File: config.mk
export PLATFORM = asap7
export DESIGN_NAME = l2_mem_port
export DESIGN_NICKNAME = d
export VERILOG_FILES = /design/src/rtl/l2_mem_pkg.sv /design/src/rtl/l2_line_buffer.sv /design/src/rtl/l2_mem_port.sv
export SDC_FILE = /design/constraint.sdc
export NUM_CORES = 1
export LEC_CHECK = 0
export ABC_AREA = 1
export BUFFER_PORTS_ARGS = -buffer_cell BUFx4_ASAP7_75t_R
export CORE_MARGIN = 1
export CORE_UTILIZATION = 35
export CORNER = TC
export DETAILED_ROUTE_END_ITERATION = 10
export GPL_TIMING_DRIVEN = 0
export PLACE_DENSITY = 0.6
export SLEW_MARGIN = 25
export SYNTH_ARGS = -nofsm -noshare
export SYNTH_HDL_FRONTEND = slang
export SYNTH_SLANG_ARGS = --single-unit
export TNS_END_PERCENT = 1
File: constraint.sdc
# times in ps, capacitances in fF
create_clock -name clk -period 590 [get_ports clk]
set_clock_uncertainty 15 [all_clocks]
set_input_delay 59 -clock clk [delete_from_list [all_inputs] [get_ports clk]]
set_output_delay 59 -clock clk [all_outputs]
set_load 2 [all_outputs]
File: src/rtl/l2_mem_pkg.sv
// Shared constants and state type for the L2 data-memory master port.
// Optional per-word write mask is enabled by defining L2_MEM_PORT_WMASK_EN.
package l2_mem_pkg;

    localparam logic [6:0] OPC_LOAD  = 7'b0000011;
    localparam logic [6:0] OPC_STORE = 7'b0100011;
    localparam logic [6:0] OPC_NONE  = 7'b0000000;

    typedef enum logic [1:0] {
        IDLE,
        READ,
        WRITE,
        RESP
    } l2mp_state_t;

endpackage

File: src/rtl/l2_line_buffer.sv
// Refill line buffer: LINE_WORDS x 32-bit register, one indexed word write per
// cycle, full-line read-out.
module l2_line_buffer #(
    parameter int LINE_WORDS = 4,
    localparam int CW = $clog2(LINE_WORDS)
) (
    input  logic                       clk,
    input  logic                       reset,
    input  logic                       we,
    input  logic [CW-1:0]              widx,
    input  logic [31:0]                wdata,
    output logic [LINE_WORDS*32-1:0]   line
);

    logic [LINE_WORDS-1:0][31:0] words;

    always_ff @(posedge clk) begin
        if (reset) begin
            words <= '0;
        end else if (we) begin
            words[widx] <= wdata;
        end
    end

    assign line = words;

endmodule

File: src/rtl/l2_mem_port.sv
// Line-granular master port: sequences one L2 refill/writeback into LINE_WORDS
// single-word LOAD/STORE cycles. L2_MEM_PORT_WMASK_EN adds the req_wmask port.
module l2_mem_port
    import l2_mem_pkg::*;
#(
    parameter int LINE_WORDS = 4
) (
    input  logic                       clk,
    input  logic                       reset,
    input  logic                       req_valid,
    output logic                       req_ready,
    input  logic                       req_write,
    input  logic [31:0]                req_addr,
    input  logic [LINE_WORDS*32-1:0]   req_wdata,
`ifdef L2_MEM_PORT_WMASK_EN
    input  logic [LINE_WORDS-1:0]      req_wmask,
`endif
    output logic                       resp_valid,
    output logic [LINE_WORDS*32-1:0]   resp_data,
    output logic [6:0]                 mem_opcode,
    output logic [31:0]                mem_addr,
    output logic [31:0]                mem_wdata,
    input  logic [31:0]                mem_rdata
);

    localparam int CW  = $clog2(LINE_WORDS);
    localparam int OFF = $clog2(LINE_WORDS*4);

    l2mp_state_t                 state_q, state_d;
    logic [CW-1:0]               cnt_q, cnt_d;
    logic [31:0]                 base_q;
    logic [LINE_WORDS-1:0][31:0] wdata_q;
`ifdef L2_MEM_PORT_WMASK_EN
    logic [LINE_WORDS-1:0]       mask_q;
`endif

    logic        accept;
    logic        last_word;
    logic [31:0] word_addr;
    logic        unused_offset_bits;

    assign req_ready          = (state_q == IDLE) && !reset;
    assign accept             = req_valid && req_ready;
    assign last_word          = (cnt_q == CW'(LINE_WORDS-1));
    // Base is line aligned, so adding 4*cnt never carries out of the line.
    assign word_addr          = base_q + (32'(cnt_q) << 2);
    assign unused_offset_bits = ^req_addr[OFF-1:0];

    always_ff @(posedge clk) begin
        if (reset) begin
            state_q <= IDLE;
            cnt_q   <= '0;
            base_q  <= '0;
            wdata_q <= '0;
`ifdef L2_MEM_PORT_WMASK_EN
            mask_q  <= '0;
`endif
        end else begin
            state_q <= state_d;
            cnt_q   <= cnt_d;
            if (accept) begin
                base_q  <= {req_addr[31:OFF], {OFF{1'b0}}};
                wdata_q <= req_wdata;
`ifdef L2_MEM_PORT_WMASK_EN
                mask_q  <= req_wmask;
`endif
            end
        end
    end

    always_comb begin
        state_d = state_q;
        cnt_d   = cnt_q;
        case (state_q)
            IDLE: begin
                if (accept) begin
                    cnt_d   = '0;
                    state_d = req_write ? WRITE : READ;
                end
            end
            READ, WRITE: begin
                if (last_word) begin
                    cnt_d   = '0;
                    state_d = RESP;
                end else begin
                    cnt_d = cnt_q + CW'(1);
                end
            end
            RESP:    state_d = IDLE;
            default: state_d = IDLE;
        endcase
    end

    // Memory strobes come only from registered state so they settle before the
    // falling-edge store commit.
    always_comb begin
        mem_opcode = OPC_NONE;
        mem_addr   = '0;
        mem_wdata  = '0;
        case (state_q)
            READ: begin
                mem_opcode = OPC_LOAD;
                mem_addr   = word_addr;
            end
            WRITE: begin
`ifdef L2_MEM_PORT_WMASK_EN
                mem_opcode = mask_q[cnt_q] ? OPC_STORE : OPC_NONE;
`else
                mem_opcode = OPC_STORE;
`endif
                mem_addr   = word_addr;
                mem_wdata  = wdata_q[cnt_q];
            end
            default: ;
        endcase
    end

    assign resp_valid = (state_q == RESP);

    l2_line_buffer #(.LINE_WORDS(LINE_WORDS)) u_buf (
        .clk   (clk),
        .reset (reset),
        .we    (state_q == READ),
        .widx  (cnt_q),
        .wdata (mem_rdata),
        .line  (resp_data)
    );

endmodule

==> results.py, run 1 <==
metrics = {
    "timing": {
        "max_freq_mhz": 2433,
        "slew_headroom": 0.7672,
        "tightestPinTransition_ps": 74.51,
        "hold_viol": 0,
        "rsz0062_at_grt": "false",
        "final-setup-viol-count": 0,
        "fin_crit_sh": 0.6967,
        "slew_violations": 0,
        "final.setup.tns_ps": 0,
        "period_needed_ps": 411.0,
        "setup_ws_ps": 179.0,
    },
    "clock_network": {
        "cts.hold.buffers_added": 178,
        "cts_tree": "built",
        "htree_levels": 1,
        "clock_path_buffers": 3,
        "clockRootBuffer": "BUFx8",
        "cts.sinks": 288,
        "clk_pin_slew_ps": 18,
        "cts_made_buffers": 18,
        "cts_setup_buffers": 0,
        "clk_latency_ps": 88,
        "cts_resized": 0,
    },
    "die": {
        "initial_core_util": 0.3536,
        "dieWidth_microns": 25.69,
        "rows": 87,
        "ios": 397,
        "dieArea_sq_um": 660.0,
        "die_height_microns": 25.69,
        "design.core.area_sq_um": 555.6,
    },
    "worst_setup_path": {
        "crit_path_max_fanout": 10,
        "crit_arrival_ps": 337,
        "path_buf_inv": 4,
        "crit_family": "buffers and inverters",
        "rrSetupSlack_ps": 309,
        "r2r_start": "state_q[0]",
        "cpPeakStageDelay_ps": 54,
        "crit_chain": "BUFx6f, INVx1, NOR2x2, BUFx2, AOI22x1, AOI21x1, BUFx4",
        "reg2regPathDepth": 7,
        "cp_slowest_cell": "DFFHQNx1",
        "r2r-end": "wdata_q[90]",
        "critPathLaunchType": "register",
        "critPathCaptureType": "output port",
        "critPathKind": "reg -> out",
        "cp.required_ps": 516,
    },
    "pwr": {
        "power_frac_comb": 0.386,
        "p_per_area_mw_per_mm2": 8131,
        "switching_share": 0.3487,
        "clock_power_share": 0.223,
        "p_leak_nw": 263.3,
        "internal-power_mw": 1.389,
        "power.share.sequential": 0.391,
        "power_switching_mw": 0.7436,
        "ir_worst_vdd_mv": 2.473,
    },
    "outcome": {
        "outcome": "complete, no violations",
    },
    "final_layout": {
        "design_area_sq_um": 262.3,
        "fillers": 2939,
        "drive_gt1_frac": 0.3839,
        "antenna_cells": 0,
        "mostFrequentLayoutCells": "386 x BUFx4, 294 x INVx1, 288 x DFFHQNx1",
        "stdcell_count": 2388,
        "nets": 2398,
        "mostFrequentLayoutCell": "BUFx4",
        "syn_to_final_growth_pct": 33.52,
    },
    "drt": {
        "drc": 0,
        "drtIter0Drc": 191,
        "wirelength_mm": 5.772,
        "firstDrtPassIters": 3,
        "via_count": 15991,
        "wl_per_cell_microns": 2.417,
        "ant_nets": 0,
        "avgViaCountPerCell": 6.696,
    },
    "global_route": {
        "grtUsageTotal": 0.1035,
        "grt-ovfl-total": 0,
        "grt_max_degree": 24,
        "grt_pass1_vias": 14968,
        "grt_pass1_wl_mm": 8.647,
    },
    "min_path": {
        "min_path_type": "in -> reg",
        "hp-start": "mem_rdata[5]",
        "min_to": "u_buf.line[5]",
        "hold_depth": 3,
    },
    "synth": {
        "avgSynthCellArea_sq_um": 0.1221,
        "ys_ff_latch": 288,
        "synth_area_sq_um": 196.5,
        "netlist_instances": 1609,
        "yosysSeqAreaShare": 0.4275,
        "synth.distinct_cells": 23,
        "ys_warn_count": 1,
    },
    "place": {
        "placed_cell_area_sq_um": 241.1,
        "place_ws_ps": 274.9,
        "place_inst": 2174,
        "gp_congestion": 0.5836,
        "dp_hpwl_mm": 4.581,
        "port_buffers": 386,
    },
    "job": {
        "cap_violations": 0,
    },
}
## power groups by stage
stage	combinational (mW)	sequential (mW)	clock, mW
2_1_floorplan	0.577	0.848	0
3_3_place_gp	0.802	0.854	0
3_5_place_dp	0.805	0.854	0
4_1_cts	0.828	0.835	0.481
5_1_grt	0.865	0.838	0.499
6_report	0.823	0.833	0.476
## cell usage after synthesis
cell / instances / share of area
NOR2x2: 5 / 0.0037
AND2x2: 3 / 0.0013
AOI21x1: 165 / 0.098
NAND3x1: 2 / 0.0016
NAND2x1: 9 / 0.0040
BUFx2: 100 / 0.037
INVx2: 4 / 0.0012
TIELOx1: 1 / 0.00022
BUFx3: 24 / 0.011
AOI22x1: 64 / 0.047
AO21x1: 188 / 0.084
XOR2x2: 1 / 0.00082
OA21x2: 97 / 0.050
NAND2x2: 1 / 0.00074
AND3x1: 156 / 0.069
NOR2x1: 189 / 0.084
DFFHQNx1: 288 / 0.43
BUFx6f: 11 / 0.0082
OAI21x1: 2 / 0.0012
XNOR2x2: 1 / 0.00082
OR3x1: 1 / 0.00045
BUFx4f: 3 / 0.0018
INVx1: 294 / 0.065
## worst register-to-register path: cells and delay by family, from the launching register on
kind            cells  stage delay [ps]
buf+inv             3              107
simple gates        3               70
flops               1               54
compound gates      1               18
## worst max path at each step
stage          slack [ps]  startpoint  cells after the start            end
4_1_cts               175  state_q[1]                      6   mem_wdata[4]
5_1_grt               162  state_q[1]                      6   mem_wdata[4]
2_1_floorplan         327    cnt_q[0]                      6  mem_wdata[10]
3_3_place_gp          276  state_q[1]                      6  mem_wdata[29]
3_5_place_dp          275  state_q[1]                      6   mem_wdata[4]
6_report              179    cnt_q[0]                      7  mem_wdata[29]
## final cells by class
class	instances	area, sq um	share of cell area
Buffer	138	11.34	0.04325
Clock buffer	27	7.217	0.02752
Clock inverter	5	0.6707	0.002557
Inverter	298	13.09	0.04992
Multi-Input combinational cell	884	87.99	0.3355
Sequential cell	288	83.98	0.3202
Tap cell	174	5.074	0.01934
Tie cell	6	0.2624	0.001001
Timing Repair Buffer	568	52.66	0.2008
## per-layer routing
metal  vias to the layer above  wire length, microns  track usage
M6                           0                     0            0
M4                         218                   559      0.03474
M3                         948                  2679       0.2046
M1                        6319                     -            -
M2                        8504                  2331       0.2426
M5                           2                   201      0.02194
M7                           -                     0            0
## per-stage QoR
stage	hold slack [ps]	utilization	total power, mW
4_1_cts	0.04971	0.4716	2.143
6_report	3.115	0.4721	2.133
3_5_place_dp	50.90	0.4340	1.659
2_1_floorplan	49.43	-	1.425
3_3_place_gp	50.95	0.4340	1.656
5_1_grt	1.464	0.4721	2.201
## kinds of logic after synthesis
group                  synth area share
flip-flops                       0.4275
buffers and inverters            0.1244
XOR/XNOR                       0.001633
other                         0.0002227
AO/OA/AOI/OAI                    0.2808
AND/OR/NAND/NOR                  0.1655
## flip-flops by register name, indices dropped and copies added, names as in the netlist
signal	flops
state_q	2
base_q	28
wdata_q	128
cnt_q	2
u_buf.line	128
(Power assumes the default switching activity.)
==> run 2, diff against run 1 <==
Settings changed: PLACE_DENSITY 0.6 to 0.62.
Clock period 590 ps to 330 ps, I/O delays scaled along.
==> results.py, run 2 (synthesized netlist as in run 1, its figures left out) <==
metrics = {
    "outcome": {
        "outcome": "complete, but fails checks",
        "violations": "setup timing",
    },
    "place": {
        "placed_cell_area_sq_um": 241.1,
        "dp_hpwl_mm": 4.497,
        "gp_congestion": 0.5826,
        "port_buffers": 386,
    },
    "timing": {
        "slew_violations": 0,
        "period_needed_ps": 352.9,
        "fin_crit_sh": 1.069,
        "setup_ws_ps": -22.87,
        "max_freq_mhz": 2834,
        "hold_viol": 0,
        "slew_headroom": 0.7716,
        "tightestPinTransition_ps": 73.10,
        "final-setup-viol-count": 63,
        "rsz0062_at_grt": "true",
    },
    "worst_setup_path": {
        "critPathCapture": "mem_wdata[6]",
        "critPathKind": "reg -> out",
        "cpMostUsedCell": "BUFx6f",
        "cp.depth": 7,
        "cpPeakStageDelay_ps": 55,
        "r2r-end": "u_buf.line[116]",
        "cp.required_ps": 282,
        "crit_family": "buffers and inverters",
        "reg2regPathDepth": 8,
        "path_buf_inv": 4,
        "crit_path_max_fanout": 5,
        "cp-startpoint": "cnt_q[0]",
        "rrSetupSlack_ps": 10,
        "crit_chain": "BUFx6f, BUFx6f, NOR2x2, BUFx4f, AOI22x1, AOI21x1, BUFx4",
        "critPathCaptureType": "output port",
        "r2r_start": "cnt_q[0]",
        "cp_slowest_cell": "DFFHQNx1",
        "critPathLaunchType": "register",
        "crit_arrival_ps": 305,
    },
    "clock_network": {
        "clk_latency_ps": 89,
        "clk_pin_slew_ps": 19,
        "cts.sinks": 288,
        "clock_path_buffers": 3,
        "htree_levels": 1,
        "cts_tree": "built",
        "cts_made_buffers": 18,
        "clockRootBuffer": "BUFx8",
    },
    "die": {
        "dieWidth_microns": 25.69,
        "design.core.area_sq_um": 555.6,
        "die_height_microns": 25.69,
        "ios": 397,
        "initial_core_util": 0.3536,
        "rows": 87,
        "dieArea_sq_um": 660.0,
    },
    "drt": {
        "wl_m4_microns": 625,
        "drtIter0Drc": 258,
        "via_count": 17466,
        "avgViaCountPerCell": 6.616,
        "wirelength_mm": 5.945,
        "wl_per_cell_microns": 2.252,
        "drt-m2-wl_mm": 2.292,
        "ant_nets": 0,
        "firstDrtPassIters": 4,
        "drc": 0,
        "wl_m3_mm": 2.831,
    },
    "job": {
        "cap_violations": 0,
    },
    "pwr": {
        "power_frac_comb": 0.409,
        "switching_share": 0.3460,
        "clock_power_share": 0.214,
        "p_leak_nw": 289.6,
        "power_switching_mw": 1.369,
        "internal-power_mw": 2.588,
        "ir_worst_vdd_mv": 4.755,
        "p_per_area_mw_per_mm2": 13980,
        "power.share.sequential": 0.377,
    },
    "global_route": {
        "grtUsageTotal": 0.1064,
        "grt_max_degree": 23,
        "grt-ovfl-total": 0,
        "grt_pass1_vias": 16373,
        "grt_pass1_wl_mm": 8.985,
    },
    "final_layout": {
        "nets": 2651,
        "drive_gt1_frac": 0.4473,
        "antenna_cells": 0,
        "mostFrequentLayoutCell": "BUFx2",
        "design_area_sq_um": 283.0,
        "postLayoutCoreUtil": 0.5094,
        "mostFrequentLayoutCells": "506 x BUFx2, 354 x BUFx4, 293 x INVx1",
        "syn_to_final_growth_pct": 44.06,
    },
    "min_path": {
        "min_path_type": "in -> reg",
    },
}
run 2: final cells by class:
class | instances | area, sq um
plain buffers | 137 | 12.60
clock buffers | 27 | 7.188
clock inverters | 4 | 0.3645
fillers | 2849 | 272.6
inverters | 298 | 13.14
multi-input cells | 885 | 88.19
flip-flops and latches | 288 | 83.98
well taps | 174 | 5.074
tie cells | 6 | 0.2624
repair buffers | 821 | 72.21
run 2: worst min-delay path by stage:
stage	start	endpoint	slack, ps	depth (start not counted)
final	req_wdata[18]	wdata_q[18]	5	5
after global routing	req_wdata[82]	wdata_q[82]	0.07	5
after CTS	req_wdata[113]	wdata_q[113]	0.05	5
after detailed placement	u_buf.line[12]	u_buf.line[12]	51	2
after global placement	u_buf.line[15]	u_buf.line[15]	51	2
after floorplan	mem_rdata[10]	u_buf.line[10]	37	2
run 2: per-stage QoR:
step                setup WS [ps]  std cells  total power, mW  setup TNS [ps]  hold slack, ps
finish                     -22.87       2640            3.957          -980.1           4.706
detailed placement          40.70       2174            2.966               0           50.99
CTS                        -22.44       2627            3.958           -1109         0.04607
global route               -30.38       2640            4.076           -1612         0.07401
floorplan                   80.65       1614            2.548               0           36.85
global placement            41.67       2174            2.957               0           50.86
run 2: what timing repair did:
action / CTS / global route
gates cloned: 7 / 0
hold buffers: 408 / 13
setup endpoints to repair: 62 / 63
pin swaps: 12 / 14
setup buffers: 8 / 0
endpoints found under the hold margin: 286 / 13
resized for setup: 95 / 15
run 2: per-layer routing:
metal,GRT usage,vias up
M7,0,-
M6,0,0
M5,0.02219,2
M4,0.03880,208
M3,0.2180,1105
M2,0.2376,9326
M1,-,6825
run 2: power groups by stage:
stage	clock, mW	sequential, mW	combinational, mW
CTS	0.850	1.49	1.61
global route	0.881	1.50	1.69
global placement	0	1.53	1.43
finish	0.846	1.49	1.62
floorplan	0	1.52	1.03
detailed placement	0	1.53	1.44
run 2: tightest hold or removal path, stage by stage:
cell	delay [ps]
BUFx2	15
BUFx4	24
BUFx2	18
AND3x1	14
AO21x1	18
==> run 3, diff against run 2 <==
Settings changed: CORE_UTILIZATION 35 to 40, PLACE_DENSITY 0.62 to 0.68.
==> results.py, run 3 (synthesized netlist as in run 1, its figures left out) <==
metrics = {
    "outcome": {
        "outcome": "complete, but fails checks",
        "violations": "setup timing",
    },
    "timing": {
        "rsz0062_at_grt": "true",
        "slew_headroom": 0.7765,
        "tightestPinTransition_ps": 71.52,
        "final-setup-viol-count": 62,
        "fin_crit_sh": 1.068,
        "max_freq_mhz": 2838,
        "slew_violations": 0,
        "period_needed_ps": 352.3,
        "hold_viol": 0,
        "setup_ws_ps": -22.33,
    },
    "drt": {
        "wl_per_cell_microns": 2.230,
        "drtIter0Drc": 204,
        "firstDrtPassIters": 4,
        "ant_nets": 0,
        "wirelength_mm": 5.797,
        "drt-m2-wl_mm": 2.146,
        "wl_m4_microns": 646,
        "via_count": 17047,
        "drc": 0,
        "avgViaCountPerCell": 6.557,
        "wl_m3_mm": 2.716,
    },
    "worst_setup_path": {
        "r2r_start": "cnt_q[0]",
        "crit_path_max_fanout": 6,
        "cp.required_ps": 282,
        "reg2regPathDepth": 8,
        "critPathKind": "reg -> out",
        "r2r-end": "u_buf.line[82]",
        "critPathLaunchType": "register",
        "rrSetupSlack_ps": 31,
        "critPathCaptureType": "output port",
        "crit_arrival_ps": 304,
    },
    "final_layout": {
        "syn_to_final_growth_pct": 43.12,
        "mostFrequentLayoutCells": "482 x BUFx2, 351 x BUFx4, 293 x INVx1",
        "seq_area_sq_um": 83.98,
        "postLayoutCoreUtil": 0.5821,
        "mostFrequentLayoutCell": "BUFx2",
        "drive_gt1_frac": 0.4413,
        "antenna_cells": 0,
        "fillers": 2344,
        "nets": 2623,
        "multi_input_area_sq_um": 88.11,
    },
    "pwr": {
        "power.total_mw": 3.976,
        "p_per_area_mw_per_mm2": 14140,
        "p_leak_nw": 286.7,
        "ir_worst_vdd_mv": 9.982,
    },
    "min_path": {
        "hold_depth": 5,
        "min_path_type": "in -> reg",
        "hp-start": "req_wdata[83]",
        "min_to": "wdata_q[83]",
    },
    "global_route": {
        "grtUsageTotal": 0.1162,
        "grt_pass1_vias": 16043,
        "grt-ovfl-total": 0,
        "grt_pass1_wl_mm": 8.670,
        "grt_max_degree": 24,
    },
    "clock_network": {
        "clock_path_buffers": 3,
        "cts.sinks": 288,
        "clk_pin_slew_ps": 18,
        "cts_made_buffers": 18,
        "cts_tree": "built",
        "htree_levels": 1,
        "clk_latency_ps": 88,
        "clockRootBuffer": "BUFx8",
    },
    "die": {
        "die_height_microns": 24.16,
        "initial_core_util": 0.4067,
        "dieWidth_microns": 24.16,
        "ios": 397,
        "design.core.area_sq_um": 483.0,
        "dieArea_sq_um": 583.8,
        "rows": 81,
    },
    "place": {
        "dp_hpwl_mm": 4.335,
        "port_buffers": 386,
        "gp_congestion": 0.5684,
    },
    "job": {
        "cap_violations": 0,
    },
}
run 3: metal layers:
layer / share of wire / global-route usage / vias to the layer above
M1: - / - / 6768
M2: 0.37 / 0.2613 / 8931
M3: 0.47 / 0.2353 / 1101
M4: 0.11 / 0.03705 / 245
M5: 0.050 / 0.03348 / 2
M6: 0 / 0 / 0
M7: 0 / 0 / -
run 3: layout make-up:
| type | instances | area share |
|---|---|---|
| inverter | 298 | 0.04667 |
| tap | 162 | 0.01680 |
| tie | 6 | 0.0009334 |
| timing repair buffer | 794 | 0.2491 |
| clock inverter | 3 | 0.001867 |
| clock buffer | 28 | 0.02759 |
| multi-input combinational | 884 | 0.3134 |
| buffer | 137 | 0.04501 |
| sequential | 288 | 0.2987 |
run 3: worst max-delay path by stage:
stage / endpoint / slack (ps) / start / cells after the start
detailed placement: mem_wdata[13] / 41 / cnt_q[0] / 7
global placement: mem_wdata[13] / 44 / cnt_q[0] / 7
floorplan: u_buf.line[35] / 81 / state_q[1] / 8
CTS: mem_wdata[13] / -22 / cnt_q[0] / 7
global route: mem_wdata[18] / -33 / cnt_q[0] / 7
finish: mem_wdata[28] / -22 / cnt_q[0] / 7
run 3: what timing repair did:
| item | in CTS | in global routing |
|---|---|---|
| pin swaps | 7 | 9 |
| hold buffers | 386 | 12 |
| setup buffers | 6 | 0 |
| cloned | 3 | 1 |
| gates resized for setup | 95 | 9 |
| endpoints found under the setup margin | 64 | 63 |
| hold endpoints to repair | 286 | 12 |
run 3: worst max-delay path, cell delays in order, from the launching register on:
cell and delay [ps]:
DFFHQNx1 54, BUFx6f 25, BUFx6f 18, NOR2x2 21, BUFx3 33, AOI22x1 16, AOI21x1 22, BUFx4f 24
run 3: metrics by stage:
step                setup slack [ps]  TNS (ps)  cell area, sq um  std cells  hold WS (ps)
finish                        -22.33    -815.8             281.2       2600         2.282
global route                  -33.48     -1630             281.2       2600       0.02352
CTS                           -22.46    -960.4             280.0       2587        0.1049
detailed placement             41.40         0             240.8       2162         50.94
global placement               43.75         0             240.8       2162         50.86
floorplan                      80.65         0             196.7       1614         36.85
run 3: power by group:
part / total (mW) / switching [mW] / internal, mW
Sequential: 1.49 / 0.117 / 1.37
Combinational: 1.60 / 0.861 / 0.734
Clock: 0.889 / 0.386 / 0.503
Total: 3.98 / 1.36 / 2.61
